`src/rtl/lz77_frame_ctrl.sv`:
```
// rtl/lz77_frame_ctrl.sv - LZ77 encoder frame sequencer: char loading, token FIFO, re-arm.
// Optional watchdog on stalled encodes: define LZ77_FRAME_CTRL_TIMEOUT_EN.
module lz77_frame_ctrl #(
    parameter int FRAME_LEN  = 2048,
    parameter int FIFO_DEPTH = 4,
    parameter int TIMEOUT    = 4095
) (
    input  logic        clk,
    input  logic        reset_n,
    input  logic        s_valid,
    input  logic [7:0]  s_data,
    output logic        s_ready,
    output logic        enc_reset,
    output logic [7:0]  enc_chardata,
    input  logic        enc_valid,
    input  logic [3:0]  enc_offset,
    input  logic [2:0]  enc_match_len,
    input  logic [7:0]  enc_char_nxt,
    input  logic        enc_finish,
    output logic        m_valid,
    input  logic        m_ready,
    output logic [14:0] m_token,
    output logic        m_last,
    output logic        busy,
    output logic [7:0]  frame_cnt,
    output logic        err
);
    localparam int PW = $clog2(FIFO_DEPTH);
    localparam int CW = PW + 1;

    typedef enum logic [1:0] {IDLE, LOAD, ENCODE, DRAIN} state_t;

    state_t        state_q, state_d;
    logic [10:0]   load_cnt_q, load_cnt_d;
    logic [14:0]   mem_q [FIFO_DEPTH];
    logic [14:0]   mem_d [FIFO_DEPTH];
    logic [PW-1:0] wr_ptr_q, wr_ptr_d, rd_ptr_q, rd_ptr_d;
    logic [CW-1:0] cnt_q, cnt_d;
    logic [7:0]    frame_cnt_q, frame_cnt_d;
    logic          err_q, err_d;
    logic          err_frame_q, err_frame_d;
    logic          push_req, pop, full, do_push, err_set;
`ifdef LZ77_FRAME_CTRL_TIMEOUT_EN
    logic [11:0]   wd_q, wd_d;
`endif

    always_comb begin
        state_d     = state_q;
        load_cnt_d  = load_cnt_q;
        mem_d       = mem_q;
        wr_ptr_d    = wr_ptr_q;
        rd_ptr_d    = rd_ptr_q;
        cnt_d       = cnt_q;
        frame_cnt_d = frame_cnt_q;
        err_d       = err_q;
        err_frame_d = err_frame_q;
`ifdef LZ77_FRAME_CTRL_TIMEOUT_EN
        wd_d        = wd_q;
`endif

        push_req = (state_q == ENCODE) && enc_valid;
        pop      = (cnt_q != '0) && m_ready;
        full     = (cnt_q == CW'(FIFO_DEPTH));
        // A pop in the same cycle frees the slot, so a full FIFO can still accept.
        do_push  = push_req && (!full || pop);
        err_set  = push_req && full && !pop;

        if (do_push) begin
            mem_d[wr_ptr_q] = {enc_offset, enc_match_len, enc_char_nxt};
            wr_ptr_d        = wr_ptr_q + PW'(1);
        end
        if (pop) begin
            rd_ptr_d = rd_ptr_q + PW'(1);
        end
        if (do_push && !pop) begin
            cnt_d = cnt_q + CW'(1);
        end else if (!do_push && pop) begin
            cnt_d = cnt_q - CW'(1);
        end

        case (state_q)
            IDLE: begin
                if (s_valid) begin
                    state_d     = LOAD;
                    load_cnt_d  = '0;
                    err_frame_d = 1'b0;
                end
            end
            LOAD: begin
                // The encoder loads one char every cycle and cannot stall.
                if (!s_valid) begin
                    err_set = 1'b1;
                    state_d = DRAIN;
                end else begin
                    load_cnt_d = load_cnt_q + 11'd1;
                    if (load_cnt_q == 11'(FRAME_LEN - 1)) begin
                        state_d = ENCODE;
`ifdef LZ77_FRAME_CTRL_TIMEOUT_EN
                        wd_d    = '0;
`endif
                    end
                end
            end
            ENCODE: begin
                if (enc_finish) begin
                    state_d = DRAIN;
                end
`ifdef LZ77_FRAME_CTRL_TIMEOUT_EN
                wd_d = enc_valid ? 12'd0 : wd_q + 12'd1;
                if (wd_q == 12'(TIMEOUT - 1)) begin
                    err_set = 1'b1;
                    state_d = DRAIN;
                end
`endif
            end
            DRAIN: begin
                if (cnt_q == '0) begin
                    if (!err_frame_q) begin
                        frame_cnt_d = frame_cnt_q + 8'd1;
                    end
                    state_d = IDLE;
                end
            end
            default: state_d = IDLE;
        endcase

        if (err_set) begin
            err_d       = 1'b1;
            err_frame_d = 1'b1;
        end
    end

    always_ff @(posedge clk or negedge reset_n) begin
        if (!reset_n) begin
            state_q     <= IDLE;
            load_cnt_q  <= '0;
            for (int i = 0; i < FIFO_DEPTH; i++) begin
                mem_q[i] <= '0;
            end
            wr_ptr_q    <= '0;
            rd_ptr_q    <= '0;
            cnt_q       <= '0;
            frame_cnt_q <= '0;
            err_q       <= 1'b0;
            err_frame_q <= 1'b0;
`ifdef LZ77_FRAME_CTRL_TIMEOUT_EN
            wd_q        <= '0;
`endif
        end else begin
            state_q     <= state_d;
            load_cnt_q  <= load_cnt_d;
            mem_q       <= mem_d;
            wr_ptr_q    <= wr_ptr_d;
            rd_ptr_q    <= rd_ptr_d;
            cnt_q       <= cnt_d;
            frame_cnt_q <= frame_cnt_d;
            err_q       <= err_d;
            err_frame_q <= err_frame_d;
`ifdef LZ77_FRAME_CTRL_TIMEOUT_EN
            wd_q        <= wd_d;
`endif
        end
    end

    assign s_ready      = (state_q == LOAD);
    assign enc_reset    = !reset_n || (state_q == IDLE) || (state_q == DRAIN);
    assign enc_chardata = s_ready ? s_data : 8'h00;
    assign m_valid      = (cnt_q != '0);
    assign m_token      = mem_q[rd_ptr_q];
    assign m_last       = (m_token[7:0] == 8'h24);
    assign busy         = (state_q != IDLE);
    assign frame_cnt    = frame_cnt_q;
    assign err          = err_q;
endmodule

```
`config.mk`:
```
export PLATFORM = ihp-sg13g2
export DESIGN_NAME = lz77_frame_ctrl
export DESIGN_NICKNAME = d
export VERILOG_FILES = /design/src/rtl/lz77_frame_ctrl.sv
export SDC_FILE = /design/constraint.sdc
export NUM_CORES = 1
export LEC_CHECK = 0
export CAP_MARGIN = 20
export CORE_ASPECT_RATIO = 1.1
export CORE_MARGIN = 20
export CORE_UTILIZATION = 56
export DETAILED_ROUTE_END_ITERATION = 6
export DONT_BUFFER_PORTS = 1
export PLACE_DENSITY_LB_ADDON = 0.3
export SYNTH_ARGS = -nofsm -noshare
export SYNTH_HDL_FRONTEND = slang
export SYNTH_SLANG_ARGS = --single-unit
export TNS_END_PERCENT = 20
```
`constraint.sdc`:
```
create_clock -name clk -period 1.29 [get_ports clk]
set_clock_uncertainty 0.15 [all_clocks]
set_input_delay 0.0645 -clock clk [delete_from_list [all_inputs] [get_ports clk]]
set_output_delay 0.0645 -clock clk [all_outputs]
set_load 0.005 [all_outputs]
```
; Yosys cells after proc, flatten, opt, wreduce, memory -nomap -nowiden
; Index checks and enable logic that the tools add are counted.
[word_totals]
regBits = 90
input_bits = 29
out_inout_bits = 37
[op_classes]
addsub = 6
n_lt_le_gt_ge = 3
eq_ne = 11
muxes = 23
n_bitwise = 3
n_reduce_logical = 27
[ops]
columns = operator, count
row1 = bitwise mux 60 bit, 1
row2 = two-way mux 15 bit, 3
row3 = binary-select mux 15 bit (select 2 bit), 1
row4 = demux 15 bit (select 2 bit), 1
row5 = two-way mux 11 bit, 2
row6 = one-hot mux 11 bit (2 select lines), 1
row7 = adder 11 x 1 -> 11 bit (second input constant), 1
row8 = == test 11 bit (second input constant), 1
row9 = two-way mux 2 bit, 5
row10 = nonzero test 2 bit, 5
row11 = adder 8 x 1 -> 8 bit (second input constant), 1
row12 = == test 8 x 6 -> 1 bit (second input constant), 1
row13 = logical AND 1 bit, 8
row14 = two-way mux 8 bit, 1
row15 = != test 2 bit (second input constant), 4
row16 = one-hot mux 2 bit (4 select lines), 1
row17 = >= comparator 3 bit (second input constant), 2
row18 = two-way mux 3 bit, 2
row19 = NOT 2 -> 3 bit, 2
row20 = AND reduction 3 bit, 2
row21 = two-way mux 1 bit, 5
row22 = adder 2 x 1 -> 2 bit (second input constant), 2
row23 = == test 2 bit (second input constant), 2
row24 = zero test 1 bit, 4
row25 = 13 further kinds, 15

; Longest topological paths before layout
; Gate-level depths: netlist (run 1).
[logic_depth]
ltp_word = 8
ltp_mapped = 7

; Worst setup path before layout (run 1)
; OpenSTA, ideal clock, no wires.
[synth_path]
path_type = register to register
start = reg state_q[1]
end = reg mem_q[49] (netlist name)
setup_ns = 0.122
t_arrival_ns = 1.091
setup_slack_ns = -0.073
path_stages_with_launch = 7
n_path_buf = 2
period_less_slack_ns = 1.363
path_cell_list = dfrbpq_1 > nand3b_1 > buf_4 > a21o_1 > nor3_2 > buf_8 > mux2_1
[synth_between]
elab_chain_len = 3
[synth_rtl]
columns = item, line_no
row1 = from (decl), 33  ; state_t state_q, state_d;
row2 = from (signal assigned), 150  ; state_q <= state_d;
row3 = == test 2 bit, 61  ; push_req = (state_q == ENCODE) && enc_valid;
row4 = logical AND 1 bit, 61
row5 = logical AND 1 bit, 65  ; do_push = push_req && (!full || pop);
row6 = to (signal assigned), 152  ; mem_q <= mem_d;
row7 = to (decl), 35  ; logic [14:0] mem_q [FIFO_DEPTH];
; Every way passes these cells.
; A chain may end at the register's enable or synchronous reset.

; Worst setup path after layout (run 1)
[layout_path]
start = reg rd_ptr_q[0]
end = out m_last
[layout_between]
elab_chain_len = 5
[layout_rtl]
columns = item, line_no
row1 = from (decl), 37  ; logic [PW-1:0] wr_ptr_q, wr_ptr_d, rd_ptr_q, rd_ptr_d;
row2 = from (signal assigned), 154  ; rd_ptr_q <= rd_ptr_d;
row3 = NOT 2 -> 3 bit (not written as such), 169  ; assign m_token = mem_q[rd_ptr_q];
row4 = binary-select mux 15 bit (select 2 bit), 169
row5 = two-way mux 15 bit (not written as such) (2 in a row), 169
row6 = == test 8 x 6 -> 1 bit, 170  ; assign m_last = (m_token[7:0] == 8'h24);
row7 = to (decl), 23  ; output logic m_last,
; Every way passes these cells. The select of a mux whose other input is x is not followed.

==> results of run 1 <==
[worst paths after layout]
kind	cells past startpoint	start	endpoint	slack, ns
setup / recovery	4	rd_ptr_q[0]	m_last	-0.15
hold / removal	0	reset_n	load_cnt_q[4]	-0.32
setup reg to reg	5	state_q[0]	mem_q[45]	0.03
hold reg to reg	1	frame_cnt[7]	frame_cnt[7]	0.15
max in group asynchronous	0	reset_n	frame_cnt[7]	1.23
min in group clk	1	reset_n	enc_reset	0.04
[layer usage]
layer / track usage / up-vias / wire length (µm) / part of all wire
Metal5: 0 / - / 0 / 0
Metal4: 0 / 0 / 154 / 0.012
Metal3: 0.113 / 43 / 5740 / 0.46
Metal2: 0.176 / 1293 / 6640 / 0.53
Metal1: - / 1437 / - / -
[where the power goes]
group          internal (W)  total, W  switching [W]
clock network       0.00103   0.00177       0.000741
registers           0.00536   0.00583       0.000471
logic               0.00159   0.00258       0.000992
total               0.00797    0.0102        0.00220
[placed cells by master (no fill, tap or decap), types with 3 or more instances in the layout]
cell type	synthesis	final
a21o_1	7	7
nand3_1	11	11
buf_1	8	39
buf_8	1	22
a221oi_1	3	3
a21oi_1	6	5
mux4_1	15	15
nor3_1	7	6
o21ai_1	17	17
xnor2_1	9	9
nor2_1	13	11
nand4_1	5	5
dfrbpq_2	0	5
inv_1	9	14
nand3b_1	7	7
and2_1	13	13
dlygate4sd3_1	0	19
buf_4	5	5
mux2_1	56	56
xor2_1	3	3
dfrbpq_1	90	85
nand2_1	17	16
nand2b_1	3	3
buf_2	6	10
mux2_2	6	6
[registers in the layout, summed over array words and instances, names as in the netlist]
signal	count
rd_ptr_q	2
frame_cnt	8
load_cnt_q	11
wr_ptr_q	2
err_frame_q	1
mem_q	60
err	1
cnt_q	3
state_q	2
[critical path, delay by kind of cell, from the launching register on]
family / cells / cell delay, ns
DFF: 1 / 0.19
buffers and inverters: 1 / 0.10
and+or+nand+nor: 2 / 0.35
muxes: 1 / 0.25
[cells by family after synthesis]
group / Yosys count / share of synthesized area
compound gates: 35 / 0.0467
xor+xnor: 12 / 0.0224
buf+inv: 29 / 0.0332
flops: 90 / 0.568
mux: 77 / 0.220
simple gates: 90 / 0.110
[through the flow]
step | total power (W) | hold slack, ns | util | setup TNS, ns | area, µm²
global route | 0.0106 | -0.319 | 0.680 | -2.20 | 8910
floorplan | 0.00754 | 0.0115 | - | -0.599 | 7760
CTS | 0.0102 | -0.295 | 0.674 | -1.24 | 8840
global placement | 0.00817 | 0.0373 | 0.608 | 0 | 7960
detailed placement | 0.00825 | 0.0370 | 0.608 | 0 | 7960
finish | 0.0102 | -0.317 | 0.680 | -0.954 | 8910
[repair_timing]
| action | in CTS | in global routing |
|---|---|---|
| gates resized for setup | 11 | 15 |
| hold endpoints to repair | 172 | 90 |
| setup buffers | 2 | 4 |
| pin swaps | 3 | 7 |
| setup endpoints to repair | 21 | 85 |
[final cells by class]
| type | instances | area (µm²) |
|---|---|---|
| clock inverter | 6 | 32.7 |
| sequential | 90 | 4420 |
| multi-input combinational | 214 | 3130 |
| fill | 591 | 4190 |
| clock buffer | 26 | 457 |
| inverter | 9 | 54.4 |
| timing repair buffer | 69 | 818 |
==> impl_metrics.csv, run 1 <==
group,metric,value,unit
timing,slew_viol_final,0,
place,dpl.hpwl,8.64,mm
critical_path,path_cells,"buf_8 -> mux4_1 -> nor4_2 -> and4_1",
critical_path,cp.required,1.08,ns
final_layout,drive_gt1_frac,0.145,
detailed_routing,drt_pass1_iterations,4,
final_layout,final_nets,430,
floorplanning,core_area,13100,µm²
detailed_routing,detail-route-antenna-nets,0,
synth,synth_area_leaders,"dfrbpq_1 57%, mux2_1 13%, mux4_1 7.4%, o21ai_1 2.0%, xnor2_1 1.7%",
synth,seq_area_frac_synth,0.568,
grt,grt_pass1_wl,19.6,mm
synth,synthesis.area,7760,µm²
final_layout,finalNonFillerCells,414,
synth,ys_ff_latch,90,
clocking,insertion_delay,0.34,ns
timing,drv_fanout,1,
detailed_routing,drt_iter0_drc,151,
timing,fmax,0.696,GHz
clocking,cts_root_buf,"buf_4",
synth,postSynthAreaPerCell,23.3,µm²
detailed_routing,wirelength,12.5,mm
status,status,"finished, violations left",
timing,worst_slack,-0.148,ns
critical_path,path_class,"reg2out",
synth,synth_top_area_cell,"dfrbpq_1",
clocking,clkSinkCount,90,
timing,min_period,1.44,ns
critical_path,cp_slowest_cell,"mux4_1",
grt,track_usage,0.0703,
synth,ys_top_cells_by_count,"90 x dfrbpq_1, 56 x mux2_1, 17 x nand2_1, 17 x o21ai_1, 15 x mux4_1",
place,post-place-ws,0.00956,ns
detailed_routing,drc,0,
critical_path,critPathCaptureType,"primary output",
synth,yosysMostFrequentCell,"dfrbpq_1",
floorplanning,core.rowCount,31,
grt,grt_overflow,0,
pwr,p_leak,324,nW
place,dp_cells,357,
clocking,holdBufCountCts,19,
floorplanning,dieWidth,152,µm
detailed_routing,vias,2773,
critical_path,slowest_delay,0.25,ns
floorplanning,die_height,163,µm
timing,finalSetupViolCount,10,
status,violations,"hold timing, fanout limit, setup timing",
timing,rsz0062_at_grt,"true",
timing,timing.hold.ws,-0.317,ns
synth,synth_top_area_share,0.568,
grt,grt_pass1_vias,2979,
final_layout,antenna_cells,0,
critical_path,cp-start-kind,"flop",
synth,ys_types,33,
floorplanning,die_area,24900,µm²
critical_path,critPathArrivalTime,1.22,ns
final_layout,areaGrowthSynthToFinish,14.8,%
place,port_buffers,0,
timing,period_share,1.11,
clocking,cts_made_buffers,17,
synth,ys.flop_type,"dfrbpq_1",
place,gp_congestion,0.648,
clocking,clockBufferDepth,2,
hold_path,hold_path_class,"in2async",
timing,tightestPinTransition,0.238,ns
grt,antenna_found_initial,0,
floorplanning,start_util,0.592,
synth,yosys_warnings,1,
clocking,cts_htree_levels,4,
flow_run,maxCapViolations,0,
floorplanning,taps,0,
clocking,cts_tree,"built",
critical_path,path_max_fanout,7,
pwr,powerDensity,1140,nW/µm²
timing,maxSlewHeadroom,0.905,
pwr,vdd_drop_max,10.4,mV
synth,synth_nets,362,
detailed_routing,via_per_inst,6.70,
synth,synth_cells,333,
clocking,clk_pin_slew,0.04,ns
timing,finalHoldViolations,90,
detailed_routing,wire_per_inst,30.3,µm
grt,grt_max_degree,92,
floorplanning,num_io_pins,66,
Note: power is estimated with default switching activity, not from simulation.
==> run 2: changes to the inputs <==
- ABC_AREA: unset -> 1
==> impl_metrics.csv, run 2 <==
group,metric,value,unit
synth,ys_top_cells_by_count,"110 x nand2_1, 90 x dfrbpq_1, 77 x o21ai_1",
synth,ys_types,24,
floorplanning,start_util,0.592,
final_layout,finalNonFillerCells,565,
floorplanning,taps,0,
final_layout,antenna_cells,0,
critical_path,cp.required,1.08,ns
pwr,powerDensity,1110,nW/µm²
status,status,"finished, violations left",
place,gp_congestion,0.591,
floorplanning,die_height,163,µm
clocking,clockBufferDepth,2,
grt,grt_pass1_vias,3473,
clocking,cts_htree_levels,4,
place,port_buffers,0,
synth,ys.flop_type,"dfrbpq_1",
critical_path,cp_slowest_cell,"dfrbpq_2",
clocking,holdBufCountCts,19,
final_layout,areaGrowthSynthToFinish,18.4,%
synth,ys_ff_latch,90,
pwr,vdd_drop_max,20.3,mV
final_layout,largest_reg_flops,60,
grt,track_usage,0.0782,
detailed_routing,vias,3460,
final_layout,drive_gt1_frac,0.195,
grt,grt_overflow,0,
floorplanning,num_io_pins,66,
timing,tightestPinTransition,0.194,ns
synth,yosys_warnings,1,
place,postPlaceCellArea,8030,µm²
synth,synth_nets,502,
grt,grt_max_degree,92,
timing,maxSlewHeadroom,0.923,
final_layout,final_nets,590,
final_layout,top_register,"mem_q",
grt,grt_pass1_wl,22.4,mm
synth,postSynthAreaPerCell,16.4,µm²
synth,seq_area_frac_synth,0.568,
clocking,clk_pin_slew,0.04,ns
detailed_routing,drt_pass1_iterations,4,
clocking,cts_made_buffers,17,
final_layout,fin_area,9190,µm²
detailed_routing,wire_per_inst,24.8,µm
timing,finalHoldViolations,90,
critical_path,critPathCaptureType,"primary output",
grt,antenna_found_initial,0,
final_layout,layout_common_cells,"97 x nand2_1, 86 x dfrbpq_1, 77 x o21ai_1, 46 x inv_1, 33 x a21oi_1",
synth,synth_cells,473,
synth,synth_area_leaders,"dfrbpq_1 57%, nand2_1 10%, o21ai_1 9.0%, a21oi_1 4.7%, inv_1 3.0%",
critical_path,path_cells,"inv_4 -> buf_8 -> buf_8 -> nand2_2 -> a22oi_1 -> nor4_2 -> and2_2",
clocking,insertion_delay,0.34,ns
detailed_routing,drt_iter0_drc,203,
hold_path,hold_path_class,"in2async",
timing,fmax,0.707,GHz
synth,synth_top_area_cell,"dfrbpq_1",
timing,timing.hold.ws,-0.323,ns
pwr,p_leak,308,nW
synth,synthesis.area,7760,µm²
detailed_routing,drc,0,
timing,min_period,1.41,ns
flow_run,maxCapViolations,0,
timing,rsz0062_at_grt,"true",
floorplanning,die_area,24900,µm²
critical_path,slowest_delay,0.24,ns
synth,yosysMostFrequentCell,"nand2_1",
timing,period_share,1.10,
critical_path,cp-start-kind,"flop",
critical_path,path_class,"reg2out",
status,violations,"hold timing, fanout limit, setup timing",
detailed_routing,wirelength,14.0,mm
detailed_routing,via_per_inst,6.12,
place,post-place-ws,-0.0202,ns
timing,drv_fanout,1,
synth,synth_top_area_share,0.568,
floorplanning,core.rowCount,31,
place,dp_cells,508,
floorplanning,core_area,13100,µm²
floorplanning,dieWidth,152,µm
timing,slew_viol_final,0,
critical_path,critPathArrivalTime,1.20,ns
timing,worst_slack,-0.124,ns
clocking,clkSinkCount,90,
timing,finalSetupViolCount,5,
clocking,cts_tree,"built",
detailed_routing,detail-route-antenna-nets,0,
clocking,cts_root_buf,"buf_4",
final_layout,mostFrequentLayoutCell,"nand2_1",
place,dpl.hpwl,10.0,mm
critical_path,cpMostUsedCell,"buf_8",
critical_path,path_max_fanout,5,
## run 2: path summary, 6_finish.rpt
check                           cells after the start  slack [ns]          start               to
worst max-delay path                                7       -0.12    rd_ptr_q[0]           m_last
worst min-delay path                                0       -0.32        reset_n     frame_cnt[4]
worst max register to register                      9       -0.02  load_cnt_q[1]       state_q[0]
worst min register to register                      2        0.14      mem_q[43]        mem_q[43]
max in group asynchronous                           0        1.23        reset_n        mem_q[17]
min in group clk                                    1        0.05      s_data[2]  enc_chardata[2]
## run 2: cell families after synthesis
kind of cell    Yosys count  share of synthesized area
simple gates            168                      0.174
compound gates          132                      0.158
flops                    90                      0.568
buf+inv                  71                     0.0783
xor+xnor                 12                     0.0224
## run 2: per-layer routing
| metal | track usage | wire [µm] | vias to the layer above |
|---|---|---|---|
| Metal1 | - | - | 1810 |
| Metal2 | 0.208 | 7750 | 1574 |
| Metal5 | 0 | 0 | - |
| Metal3 | 0.116 | 5850 | 76 |
| Metal4 | 0.00132 | 432 | 0 |
## run 2: final cells by class
cell class	count	area, µm²
multi-input cells	312	2880
repair buffers	96	1220
fillers	611	3910
flip-flops and latches	90	4420
clock inverters	6	32.7
inverters	44	250
clock buffers	17	392
## run 2: power breakdown
group	switching [W]	total (W)	internal (W)
logic	0.00158	0.00289	0.00131
registers	0.000411	0.00563	0.00522
clock network	0.000689	0.00164	0.000949
## run 2: what timing repair did
item                                   4_1_cts  5_1_grt
setup endpoints to repair                   26       51
resized for setup                           35       40
endpoints found under the hold margin      169       90
pin swaps                                    8       17
setup buffers                                8        9
## run 2: metrics by stage
stage          setup TNS (ns)  total power [W]   util
6_report               -0.245           0.0102  0.702
5_1_grt                 -1.80           0.0107  0.702
4_1_cts                -0.282          0.00999  0.687
3_5_place_dp          -0.0202          0.00795  0.612
3_3_place_gp                0          0.00782  0.612
2_1_floorplan         -0.0441          0.00715      -
## run 2: worst max-delay path: cells and delay by family, from the launching register on
| kind | cells | cell delay [ns] |
|---|---|---|
| AND/OR/NAND/NOR | 3 | 0.31 |
| flip-flops | 1 | 0.24 |
| buffers and inverters | 3 | 0.21 |
| AO/OA/AOI/OAI | 1 | 0.10 |
==> run 3: changes to the inputs <==
- ABC_AREA: 1 -> unset
- MAX_ROUTING_LAYER: unset -> Metal4
==> impl_metrics.csv, run 3 (synthesized netlist as in run 1, its figures left out) <==
group,metric,value,unit
detailed_routing,vias,2755,
flow_run,maxCapViolations,0,
final_layout,drive_gt1_frac,0.143,
timing,fmax,0.699,GHz
detailed_routing,drc,0,
final_layout,largest_reg_flops,60,
timing,finalSetupViolCount,10,
place,port_buffers,0,
timing,tightestPinTransition,0.239,ns
grt,antenna_found_initial,0,
floorplanning,dieWidth,152,µm
pwr,powerDensity,1140,nW/µm²
detailed_routing,drt_pass1_iterations,4,
place,gp_congestion,0.816,
grt,grt_overflow,0,
grt,grt_busiest_layer,"Metal2",
floorplanning,taps,0,
final_layout,layout_common_cells,"85 x dfrbpq_1, 56 x mux2_1, 38 x buf_1, 22 x buf_8, 19 x dlygate4sd3_1",
clocking,cts_htree_levels,4,
timing,timing.hold.ws,-0.316,ns
critical_path,cp.required,1.08,ns
final_layout,areaGrowthSynthToFinish,14.7,%
timing,slew_viol_final,0,
timing,drv_fanout,1,
hold_path,hold_path_class,"in2async",
timing,maxSlewHeadroom,0.905,
detailed_routing,via_per_inst,6.69,
detailed_routing,drt_iter0_drc,135,
clocking,insertion_delay,0.34,ns
floorplanning,die_height,163,µm
final_layout,antenna_cells,0,
timing,min_period,1.43,ns
grt,use_metal2,0.177,
clocking,cts_made_buffers,17,
grt,grt_pass1_vias,2990,
timing,worst_slack,-0.141,ns
clocking,cts_tree,"built",
timing,finalHoldViolations,90,
status,violations,"hold timing, fanout limit, setup timing",
timing,period_share,1.11,
critical_path,path_class,"reg2out",
critical_path,critPathArrivalTime,1.22,ns
final_layout,final_nets,428,
status,status,"finished, violations left",
clocking,holdBufCountCts,19,
floorplanning,start_util,0.592,
timing,rsz0062_at_grt,"true",
final_layout,mostFrequentLayoutCell,"dfrbpq_1",
floorplanning,core.rowCount,31,
floorplanning,core_area,13100,µm²
final_layout,finalNonFillerCells,412,
floorplanning,num_io_pins,66,
grt,use_metal3,0.113,
floorplanning,die_area,24900,µm²
critical_path,cp-start-kind,"flop",
grt,track_usage,0.0983,
grt,grt_util_metal4,0,
pwr,p_leak,325,nW
critical_path,critPathCaptureType,"primary output",
detailed_routing,detail-route-antenna-nets,0,
clocking,clk_pin_slew,0.04,ns
critical_path,path_max_fanout,7,
detailed_routing,wirelength,12.4,mm
clocking,clockBufferDepth,2,
grt,grt_max_degree,92,
place,dp_cells,357,
place,post-place-ws,0.00956,ns
place,dpl.hpwl,8.64,mm
grt,grt_pass1_wl,19.6,mm
clocking,cts_root_buf,"buf_4",
clocking,clkSinkCount,90,
detailed_routing,wire_per_inst,30.1,µm
pwr,vdd_drop_max,10.2,mV
final_layout,top_register,"mem_q",
## run 3: report_power, final
group,switching [W],total (W),internal (W)
clock network,0.000733,0.00176,0.00103
registers,0.000476,0.00583,0.00536
logic,0.000975,0.00255,0.00158
total,0.00218,0.0101,0.00796
## run 3: cell type report
class	instances	area, µm²
inverter	9	50.8
clock inverter	6	32.7
clock buffer	26	457
timing repair buffer	67	807
multi-input combinational	214	3130
sequential	90	4420
fill	591	4210
## run 3: path summary, 6_finish.rpt
kind,startpoint,to,slack (ns),cells after the start
min in group clk,reset_n,enc_reset,0.04,1
setup reg to reg,state_q[0],mem_q[45],0.02,5
max in group asynchronous,reset_n,frame_cnt[7],1.24,0
hold reg to reg,frame_cnt[7],frame_cnt[7],0.15,1
setup / recovery,rd_ptr_q[0],m_last,-0.14,4
hold / removal,reset_n,load_cnt_q[4],-0.32,0
## run 3: repair_timing
action / 4_1_cts / 5_1_grt
endpoints found under the hold margin: 172 / 90
resized for setup: 11 / 14
pin swaps: 3 / 6
setup buffers: 2 / 2
setup endpoints to repair: 21 / 84
## run 3: per-stage QoR
stage | TNS (ns) | power [W] | utilization | area [µm²]
after floorplan | -0.599 | 0.00754 | - | 7760
after global placement | 0 | 0.00817 | 0.608 | 7960
after detailed placement | 0 | 0.00825 | 0.608 | 7960
after CTS | -1.24 | 0.0102 | 0.674 | 8840
after global routing | -2.36 | 0.0106 | 0.679 | 8900
final | -0.932 | 0.0101 | 0.679 | 8900
## run 3: worst max-delay path: stages, from the launching register on
cell and delay [ns]:
dfrbpq_2 0.19, buf_8 0.10, mux4_1 0.24, nor4_2 0.15, and4_1 0.20
## run 3: per-layer routing
layer / wire [µm] / vias to the layer above
Metal4: 109 / 0
Metal2: 6580 / 1292
Metal5: 0 / -
Metal1: - / 1433
Metal3: 5710 / 30
